File: src/rtl/uart_tx.sv
// UART transmitter: valid/ready byte intake, LSB-first serialisation with start/stop framing.
// Optional even-parity bit after the data bits is enabled by defining UART_TX_PARITY_EN.
module uart_tx #(
  parameter int unsigned N            = 8,
  parameter int unsigned CLKS_PER_BIT = 434,
  parameter int unsigned STOP_BITS    = 1
) (
  input  logic         Clk,
  input  logic         Reset,
  input  logic         Valid,
  input  logic [N-1:0] Data,
  output logic         Ready,
  output logic         Busy,
  output logic         Tx
);

  localparam int unsigned BW = (CLKS_PER_BIT > 1) ? $clog2(CLKS_PER_BIT) : 1;
  localparam int unsigned CW = $clog2(N + STOP_BITS + 1);

  typedef enum logic [2:0] {
    IDLE,
    START,
    DATA,
`ifdef UART_TX_PARITY_EN
    PARITY,
`endif
    STOP
  } state_t;

  state_t         state_q, state_d;
  logic [BW-1:0]  baud_q, baud_d;
  logic [CW-1:0]  bit_q, bit_d;
  logic [N-1:0]   shreg_q, shreg_d;
  logic           tx_q, tx_d;
  logic           baud_term;
`ifdef UART_TX_PARITY_EN
  logic           par_q, par_d;
`endif

  assign baud_term = (baud_q == BW'(CLKS_PER_BIT - 1));

  always_comb begin
    state_d = state_q;
    baud_d  = baud_q;
    bit_d   = bit_q;
    shreg_d = shreg_q;
    tx_d    = tx_q;
`ifdef UART_TX_PARITY_EN
    par_d   = par_q;
`endif
    unique case (state_q)
      IDLE: begin
        tx_d = 1'b1;
        if (Valid) begin
          shreg_d = Data;
          state_d = START;
          tx_d    = 1'b0;
          baud_d  = '0;
          bit_d   = '0;
`ifdef UART_TX_PARITY_EN
          par_d   = ^Data;
`endif
        end
      end
      START: begin
        if (baud_term) begin
          baud_d  = '0;
          bit_d   = '0;
          state_d = DATA;
          tx_d    = shreg_q[0];
        end else begin
          baud_d = baud_q + 1'b1;
        end
      end
      DATA: begin
        if (baud_term) begin
          baud_d = '0;
          if (bit_q == CW'(N - 1)) begin
            bit_d = '0;
`ifdef UART_TX_PARITY_EN
            state_d = PARITY;
            tx_d    = par_q;
`else
            state_d = STOP;
            tx_d    = 1'b1;
`endif
          end else begin
            // The next data bit is bit 0 of the freshly shifted register.
            shreg_d = shreg_q >> 1;
            tx_d    = shreg_d[0];
            bit_d   = bit_q + 1'b1;
          end
        end else begin
          baud_d = baud_q + 1'b1;
        end
      end
`ifdef UART_TX_PARITY_EN
      PARITY: begin
        if (baud_term) begin
          baud_d  = '0;
          bit_d   = '0;
          state_d = STOP;
          tx_d    = 1'b1;
        end else begin
          baud_d = baud_q + 1'b1;
        end
      end
`endif
      STOP: begin
        tx_d = 1'b1;
        if (baud_term) begin
          baud_d = '0;
          // Bit counter is reused to count stop bits.
          if (bit_q == CW'(STOP_BITS - 1)) begin
            bit_d   = '0;
            state_d = IDLE;
          end else begin
            bit_d = bit_q + 1'b1;
          end
        end else begin
          baud_d = baud_q + 1'b1;
        end
      end
      default: begin
        state_d = IDLE;
        tx_d    = 1'b1;
      end
    endcase
  end

  always_ff @(posedge Clk) begin
    if (Reset) begin
      state_q <= IDLE;
      baud_q  <= '0;
      bit_q   <= '0;
      shreg_q <= '0;
      tx_q    <= 1'b1;
`ifdef UART_TX_PARITY_EN
      par_q   <= 1'b0;
`endif
    end else begin
      state_q <= state_d;
      baud_q  <= baud_d;
      bit_q   <= bit_d;
      shreg_q <= shreg_d;
      tx_q    <= tx_d;
`ifdef UART_TX_PARITY_EN
      par_q   <= par_d;
`endif
    end
  end

  assign Ready = (state_q == IDLE) && !Reset;
  assign Busy  = (state_q != IDLE);
  assign Tx    = tx_q;

endmodule

File: config.mk
export PLATFORM = ihp-sg13g2
export DESIGN_NAME = uart_tx
export DESIGN_NICKNAME = d
export VERILOG_FILES = /design/src/rtl/uart_tx.sv
export SDC_FILE = /design/constraint.sdc
export NUM_CORES = 1
export LEC_CHECK = 0
export BUFFER_PORTS_ARGS = -buffer_cell sg13g2_buf_2
export CORE_MARGIN = 20
export CORE_UTILIZATION = 53
export DETAILED_ROUTE_END_ITERATION = 12
export GPL_TIMING_DRIVEN = 0
export PLACE_DENSITY = 0.74
export SYNTH_ARGS = -nofsm -noshare
export SYNTH_HDL_FRONTEND = slang
export SYNTH_SLANG_ARGS = --single-unit
File: constraint.sdc
create_clock -name Clk -period 1.5 [get_ports Clk]
set_clock_uncertainty 0.15 [all_clocks]
set_input_delay 0.15 -clock Clk [delete_from_list [all_inputs] [get_ports Clk]]
set_output_delay 0.15 -clock Clk [all_outputs]
set_load 0.01 [all_outputs]
==> impl_metrics.tcl, run 1 <==
set metrics [dict create \
    slew-limit-headroom 0.896 \
    wl_per_cell_um 22.1 \
    synthTopCellsByArea "dfrbpq_1 (47%), a22oi_1 (7.3%), o21ai_1 (5.8%)" \
    layout-drive-gt1-share 0.140 \
    cp.required_ps 1440 \
    post-route-period-util 0.932 \
    cp_max_fo 8 \
    htreeDepth 2 \
    antenna_cells 0 \
    period_needed_ps 1400 \
    cap_viol_max_count 0 \
    clk_pin_slew_ps 70 \
    crit_type "reg -> reg" \
    place_area_um2 2850 \
    hold_class "in -> reg" \
    power.share.sequential 0.728 \
    tap_cells 0 \
    synth_top_area_share 0.467 \
    core-area_um2 4410 \
    grt_antenna_before_repair 0 \
    stdcell_area_um2 2940 \
    drc 0 \
    synth_most_common_cell "dfrbpq_1" \
    worstPathArrival_ps 1340 \
    grt_pass1_wl_um 7900 \
    worst_slack_ps 102 \
    gr-total-overflow 0 \
    multi_input_area_um2 1240 \
    groute.usage.overall 0.0576 \
    syn_to_final_growth_pct 16.7 \
    power.share.clock 0.152 \
    drt_wl_total_um 4730 \
    fp.dieW_um 109 \
    setup_viol 0 \
    vias_per_cell 6.27 \
    max_freq_ghz 0.715 \
    fin_nets 227 \
    gp_congestion 0.484 \
    insertion_delay_ps 200 \
    first_global_vias 1322 \
    clock_sinks 24 \
    syn_area_um2 2520 \
    cts_tree "done" \
    regArea_um2 1180 \
    numCtsBuffers 5 \
    yosys_register_bits 24 \
    p_sw_mw 0.229 \
    vias 1341 \
    cts_root_buf "buf_2" \
    p_sw_frac 0.182 \
    pre_cts_ws_ps 28.0 \
    p_per_area_nw_per_um2 427 \
    grt_max_degree 9 \
    start_util 0.571 \
    rsz0062_at_grt "no" \
    ant_nets 0 \
    drv_fanout 0 \
    p_comb_frac 0.120 \
    clk_path_buf_depth 2 \
    yosysWarnings 1 \
    ys_seq_area_frac 0.467 \
    io_buffer_count 12 \
    hold_violations 0 \
    crit_path_start_kind "register" \
    status "finished, final reports clean" \
    yosysTopAreaCell "dfrbpq_1" \
    synth-main-ff-cell "dfrbpq_1" \
    hpwl_um 3640 \
    syn_inst 163 \
    tightest_slew_ps 261 \
    ir_worst_vdd_uv 2850 \
    ys_types 31 \
    p_leak_nw 100 \
    slew_viol_final 0 \
    die-area_um2 11900 \
    internal_power_mw 1.03 \
    firstDrtPassIters 4 \
    std_cell_rows 17 \
    fill_cells 244 \
    io_pins 14 \
    synth_commonest_cells "dfrbpq_1 (24), a22oi_1 (17), o21ai_1 (16)" \
    avgSynthCellArea_um2 15.5 \
    initialDrtViolationCount 73 \
    die-height_um 109 \
    endpoint_kind "register" \
]
[cell usage in the layout (no fill, tap or decap), types with 2 or more instances in the layout]
cell type,n
a21oi_1,13
a21oi_2,2
a22oi_1,17
and2_1,5
buf_1,15
buf_2,21
dfrbpq_1,24
inv_1,5
nand2_1,7
nand2b_1,3
nand3_1,4
nand3b_1,6
nand4_1,2
nor2_1,14
nor2b_1,10
nor3_1,6
nor3_2,2
nor4_1,2
o21ai_1,16
or4_1,3
tiehi,24
[sequential cells by signal, summed over array words and instances (netlist names)]
register  cells
baud_q        9
shreg_q       8
state_q       2
Tx            1
bit_q         4
[timing repair]
item                                    in CTS  in global routing
hold buffers                                 1                  0
hold endpoints to repair                     2                  0
endpoints found under the setup margin       0                 13
setup buffers                                0                  2
gates resized for setup                      0                  4
[per-layer routing]
metal   global-route usage  routed length, um
Metal2               0.152               2630
Metal5                   0                  0
Metal3              0.0860               1850
Metal4             0.00161                241
[metrics by stage]
step / total power [mW] / std cells / hold WS [ps] / TNS, ps / utilization
2_1_floorplan: 1.02 / 186 / 127 / 0 / -
3_3_place_gp: 1.06 / 198 / 147 / -28.5 / 0.634
3_5_place_dp: 1.07 / 206 / 167 / 0 / 0.647
4_1_cts: 1.26 / 212 / 8.34 / 0 / 0.661
5_1_grt: 1.30 / 214 / 5.90 / 0 / 0.667
6_report: 1.26 / 214 / 20.8 / 0 / 0.667
[power groups by stage]
stage	Clock [mW]	Combinational (mW)	Sequential, mW
2_1_floorplan	0	0.0978	0.926
6_report	0.191	0.151	0.915
4_1_cts	0.198	0.143	0.914
3_5_place_dp	0	0.141	0.931
3_3_place_gp	0	0.132	0.930
5_1_grt	0.219	0.168	0.915
[logic make-up after synthesis]
family                 share of synthesized area
AND/OR/NAND/NOR                            0.277
AO/OA/AOI/OAI                              0.195
flip-flops                                 0.467
buffers and inverters                     0.0396
XOR/XNOR                                  0.0115
multiplexers                             0.00720
other                                    0.00288
[cell type report]
type / instances / area share
Sequential cell: 24 / 0.400
Inverter: 6 / 0.0117
Clock buffer: 5 / 0.0154
Timing Repair Buffer: 23 / 0.0691
Tie cell: 24 / 0.0592
Buffer: 9 / 0.0228
Multi-Input combinational cell: 123 / 0.422
[critical path: stages, from the launching register on]
cell and delay (ps):
dfrbpq_1 220, or2_1 150, nor4_2 180, buf_2 180, a21oi_2 100, buf_1 90
a21oi_2 60, mux2_1 160
[path summary, 6_finish.rpt]
kind	from	to	slack, ps	depth (start not counted)
min reg2reg	baud_q[7]	baud_q[7]	190	2
max	baud_q[2]	state_q[0]	100	7
max reg2reg	baud_q[2]	state_q[0]	100	7
min	Data[2]	shreg_q[2]	20	3
No activity file was read; power rests on OpenSTA's default activity.
==> run 2: changes to the inputs <==
==> constraint.sdc (replaced) <==
create_clock -name Clk -period 1.7 [get_ports Clk]
set_clock_uncertainty 0.15 [all_clocks]
set_input_delay 0.17 -clock Clk [delete_from_list [all_inputs] [get_ports Clk]]
set_output_delay 0.17 -clock Clk [all_outputs]
set_load 0.01 [all_outputs]
==> run 2 against run 1 <==
Compared with the run above:
- fmax decreased by 6.8%
- worst setup slack better by 98 ps
- sequential cell count unchanged
- final cell count is 1.4% lower
- die area stayed put
- non-clock buffer count fell by 3
- highest routed layer unchanged
- utilization shrank 0.95 points
==> impl_metrics.tcl, run 2 (synthesized netlist as in run 1, its figures left out) <==
set metrics [dict create \
    initialDrtViolationCount 72 \
    ctsHoldBuffers 0 \
    io_buffer_count 12 \
    drt_wl_total_um 4720 \
    numCtsBuffers 5 \
    reg2reg_slack_ps 200 \
    largest_register_ffs 9 \
    p_per_area_nw_per_um2 380 \
    ant_nets 0 \
    regArea_um2 1180 \
    vias 1326 \
    die-area_um2 11900 \
    crit_type "reg -> reg" \
    wl_per_cell_um 22.3 \
    holdWs_ps 17.2 \
    endpoint_kind "register" \
    cap_viol_max_count 0 \
    fp.dieW_um 109 \
    die-height_um 109 \
    htreeDepth 2 \
    gp_congestion 0.484 \
    status "finished, final reports clean" \
    period_needed_ps 1500 \
    ctsResizeCount 0 \
    endpoint "baud_q[8]" \
    metal2Wirelength_um 2620 \
    drv_fanout 0 \
    multi_input_area_um2 1240 \
    p_leak_nw 103 \
    drc 0 \
    hpwl_um 3640 \
    vias_per_cell 6.28 \
    grt_max_degree 9 \
    top_register "baud_q" \
    fill_cells 242 \
    cts_root_buf "buf_2" \
    cp_max_fo 8 \
    clk_pin_slew_ps 70 \
    slew-limit-headroom 0.896 \
    setup_viol 0 \
    clock_sinks 24 \
    grt_pass1_wl_um 7870 \
    slew_viol_final 0 \
    std_cell_rows 17 \
    insertion_delay_ps 190 \
    start_util 0.571 \
    reg2regPathDepth 8 \
    finalSetupTns_ps 0 \
    crit_path_start_kind "register" \
    ir_worst_vdd_uv 2560 \
    timing.rr.end "baud_q[8]" \
    layout-drive-gt1-share 0.118 \
    r2r-start "state_q[0]" \
    wl_metal3_um 1900 \
    cp.required_ps 1620 \
    startpoint "state_q[0]" \
    gr-total-overflow 0 \
    antenna_cells 0 \
    tightest_slew_ps 262 \
    utilization 0.657 \
    groute.usage.overall 0.0575 \
    first_global_vias 1318 \
    cts_setup_buffers 0 \
    firstDrtPassIters 4 \
    final_cell_mix "dfrbpq_1 (24), tiehi (24), buf_2 (18), a22oi_1 (17)" \
    core-area_um2 4410 \
    rsz0062_at_grt "no" \
    io_pins 14 \
    grt_antenna_before_repair 0 \
    syn_to_final_growth_pct 15.0 \
    hold_class "in -> reg" \
    clk_path_buf_depth 2 \
    wl_metal4_um 199 \
    worstPathArrival_ps 1420 \
    fin_nets 224 \
    cts_tree "done" \
    largest_registers "baud_q: 9 flops, shreg_q: 8 flops, bit_q: 4 flops" \
    hold_violations 0 \
    tap_cells 0 \
    post-route-period-util 0.883 \
    max_freq_ghz 0.666 \
]
==> run 2: changes by cell type in the layout (fill, tap and decap cells not counted), sizes merged <==
cell,before,now
dlygate4sd3,1,0
buf,36,34
==> run 2: worst min path at each step <==
stage | from | end | depth (start not counted)
4_1_cts | Reset | shreg_q[1] | 2
2_1_floorplan | baud_q[7] | baud_q[7] | 2
3_3_place_gp | baud_q[7] | baud_q[7] | 2
5_1_grt | Reset | shreg_q[0] | 2
6_report | Reset | shreg_q[1] | 2
3_5_place_dp | baud_q[7] | baud_q[7] | 2
==> run 2: metal layers <==
metal,up-vias,global-route usage,part of all wire
Metal1,681,-,-
Metal2,608,0.151,0.56
Metal3,37,0.0860,0.40
Metal4,0,0.00161,0.042
Metal5,-,0,0
==> run 2: worst max-delay path, cell delays in order, from the launching register on <==
cell and delay [ps]:
dfrbpq_1 220, nor2_1 100, buf_2 110, buf_1 150
inv_1 140, nor2_1 200, nor3_1 110, nand3b_1 110
a21oi_1 80
==> run 2: stage by stage <==
stage          area (um^2)  setup slack, ps  power, mW  cells
6_report              2900              200       1.10    211
5_1_grt               2900             53.0       1.14    211
4_1_cts               2900              203       1.11    211
3_5_place_dp          2850              228      0.946    206
3_3_place_gp          2800              172      0.936    198
2_1_floorplan         2690              384      0.903    186
==> run 2: power breakdown <==
part	switching (mW)	internal [mW]
registers	0.0156	0.792
clock network	0.109	0.0589
logic	0.0755	0.0516
==> run 2: area by class of cell <==
type	instances	area share
Inverter	6	0.0113
Multi-Input combinational cell	123	0.427
Tie cell	24	0.0601
Buffer	9	0.0232
Sequential cell	24	0.406
Clock buffer	5	0.0156
Timing Repair Buffer	20	0.0576
==> run 3: changes to the inputs <==
==> config.mk (replaced) <==
export PLATFORM = ihp-sg13g2
export DESIGN_NAME = uart_tx
export DESIGN_NICKNAME = d
export VERILOG_FILES = /design/src/rtl/uart_tx.sv
export SDC_FILE = /design/constraint.sdc
export NUM_CORES = 1
export LEC_CHECK = 0
export CORE_MARGIN = 20
export CORE_UTILIZATION = 53
export DETAILED_ROUTE_END_ITERATION = 12
export DONT_BUFFER_PORTS = 1
export GPL_TIMING_DRIVEN = 0
export PLACE_DENSITY = 0.71
export SYNTH_ARGS = -nofsm -noshare
export SYNTH_HDL_FRONTEND = slang
export SYNTH_SLANG_ARGS = --single-unit
==> run 3 against run 2 <==
Compared with the run above:
- utilization increased by 0.49 points
- final cell count decreased by 1.9%
- cell area increased by 0.75%
- first-iteration DRC count increased by 31%
- die area unchanged
- count of clock-buffer cells in the layout unchanged
- fmax decreased by 1.7%
- critical path depth unchanged
- via count increased by 1.4%
- combinational power about the same
- register-to-register slack got worse by 30 ps
- sequential share of layout area decreased by 0.30 points
==> impl_metrics.tcl, run 3 (synthesized netlist as in run 1, its figures left out) <==
set metrics [dict create \
    tightest_slew_ps 250 \
    gp_congestion 0.481 \
    ctsResizeCount 0 \
    crit_slowest_cell "dfrbpq_1" \
    fp.dieW_um 109 \
    startpoint "state_q[1]" \
    endpoint_kind "register" \
    post-route-period-util 0.898 \
    largest_registers "baud_q: 9 flops, shreg_q: 8 flops, bit_q: 4 flops" \
    io_buffer_count 0 \
    reg2regPathDepth 8 \
    core-area_um2 4410 \
    grt_antenna_before_repair 0 \
    numCtsBuffers 5 \
    htreeDepth 2 \
    stdcell_area_um2 2920 \
    busiest_layer "Metal2" \
    io_pins 14 \
    max_freq_ghz 0.655 \
    crit_top_cell "nor2_1" \
    worstPathArrival_ps 1470 \
    hpwl_um 3550 \
    period_needed_ps 1530 \
    wl_per_cell_um 23.1 \
    insertion_delay_ps 210 \
    p_per_area_nw_per_um2 380 \
    cap_viol_max_count 0 \
    die-area_um2 11900 \
    slew_viol_final 0 \
    clock_sinks 24 \
    crit_path_start_kind "register" \
    largest_register_ffs 9 \
    layout-drive-gt1-share 0.0628 \
    endpoint "baud_q[8]" \
    clk_pin_slew_ps 80 \
    tap_cells 0 \
    p_sw_mw 0.208 \
    drc 0 \
    setup_viol 0 \
    cp.required_ps 1640 \
    grt.metal4_usage 0 \
    syn_to_final_growth_pct 15.9 \
    cp_cell_sequence "nor2_1 -> buf_2 -> buf_1 -> inv_1 -> nor2_1 -> nor3_1 -> nand3b_1 -> a21oi_1" \
    crit_buf_inv 3 \
    reg2reg_slack_ps 170 \
    clk_path_buf_depth 2 \
    drv_fanout 0 \
    fin_nets 220 \
    ant_nets 0 \
    initialDrtViolationCount 94 \
    crit_cells 8 \
    hold_class "in -> reg" \
    metal2_usage 0.154 \
    rsz0062_at_grt "no" \
    firstDrtPassIters 4 \
    status "finished, final reports clean" \
    grtUsagemetal3 0.0883 \
    groute.usage.overall 0.0585 \
    power.share.sequential 0.726 \
    p_comb_frac 0.115 \
    ir_worst_vdd_uv 3690 \
    fill_cells 222 \
    std_cell_rows 17 \
    die-height_um 109 \
    p_sw_frac 0.188 \
    grt_max_degree 9 \
    vias_per_cell 6.50 \
    slew-limit-headroom 0.900 \
    cts_root_buf "buf_2" \
    r2r-start "state_q[1]" \
    first_global_vias 1276 \
    antenna_cells 0 \
    top_register "baud_q" \
    p_leak_nw 106 \
    power.share.clock 0.159 \
    drt_wl_total_um 4790 \
    cp_max_fo 8 \
    vias 1345 \
    start_util 0.571 \
    hold_violations 0 \
    final_cell_mix "dfrbpq_1 (24), tiehi (24), a22oi_1 (17), buf_1 (16), o21ai_1 (16)" \
    timing.rr.end "baud_q[8]" \
    finalSetupTns_ps 0 \
    crit_type "reg -> reg" \
    cp_top_family "simple AND/OR/NAND/NOR gates" \
    finalPower_mw 1.11 \
    cts_tree "done" \
    grt_pass1_wl_um 7800 \
    internal_power_mw 0.902 \
    cpPeakStageDelay_ps 210 \
    gr-total-overflow 0 \
    place_area_um2 2750 \
]
==> run 3: timing repair <==
action | in CTS | in global routing
hold buffers | 8 | 0
setup buffers | 0 | 0
endpoints found under the hold margin | 9 | 0
setup endpoints to repair | 0 | 0
==> run 3: power groups by stage <==
| stage | registers, mW | logic [mW] | clock network, mW |
|---|---|---|---|
| 3_5_place_dp | 0.822 | 0.112 | 0 |
| 4_1_cts | 0.806 | 0.124 | 0.184 |
| 6_report | 0.806 | 0.128 | 0.177 |
| 5_1_grt | 0.808 | 0.141 | 0.200 |
| 3_3_place_gp | 0.821 | 0.103 | 0 |
| 2_1_floorplan | 0.817 | 0.0863 | 0 |
==> run 3: worst min-delay path by stage <==
| stage | slack, ps | end | cells after the start | startpoint |
|---|---|---|---|---|
| 2_1_floorplan | 130 | baud_q[7] | 2 | baud_q[7] |
| 3_3_place_gp | 140 | baud_q[7] | 2 | baud_q[7] |
| 3_5_place_dp | 150 | baud_q[7] | 2 | baud_q[7] |
| 4_1_cts | 6 | shreg_q[0] | 2 | Reset |
| 5_1_grt | 20 | shreg_q[1] | 2 | Reset |
| 6_report | 20 | shreg_q[0] | 2 | Reset |
==> run 3: layer usage <==
| layer | wire (um) | vias up | part of all wire |
|---|---|---|---|
| Metal1 | - | 674 | - |
| Metal2 | 2480 | 630 | 0.52 |
| Metal3 | 2090 | 41 | 0.44 |
| Metal4 | 219 | 0 | 0.046 |
| Metal5 | 0 | - | 0 |
==> run 3: worst register-to-register path, delay by kind of cell, from the launching register on <==
kind	cells	stage delay [ps]
buffers and inverters	3	450
flip-flops	1	210
AO/OA/AOI/OAI	1	80
AND/OR/NAND/NOR	4	520
==> run 3: per-stage QoR <==
stage	std cells	worst slack (ps)	hold slack (ps)	utilization
5_1_grt	207	38.2	19.8	0.662
4_1_cts	207	191	6.11	0.662
3_3_place_gp	186	176	141	0.609
2_1_floorplan	186	384	127	-
6_report	207	173	15.3	0.662
3_5_place_dp	194	229	146	0.622
==> run 3: area by class of cell <==
class | instances | area, um^2 | share of cell area
plain buffers | 9 | 67.1 | 0.0230
clock buffers | 5 | 45.4 | 0.0155
inverters | 6 | 32.7 | 0.0112
multi-input cells | 123 | 1240 | 0.424
flip-flops and latches | 24 | 1180 | 0.402
tie cells | 24 | 174 | 0.0596
repair buffers | 16 | 189 | 0.0646
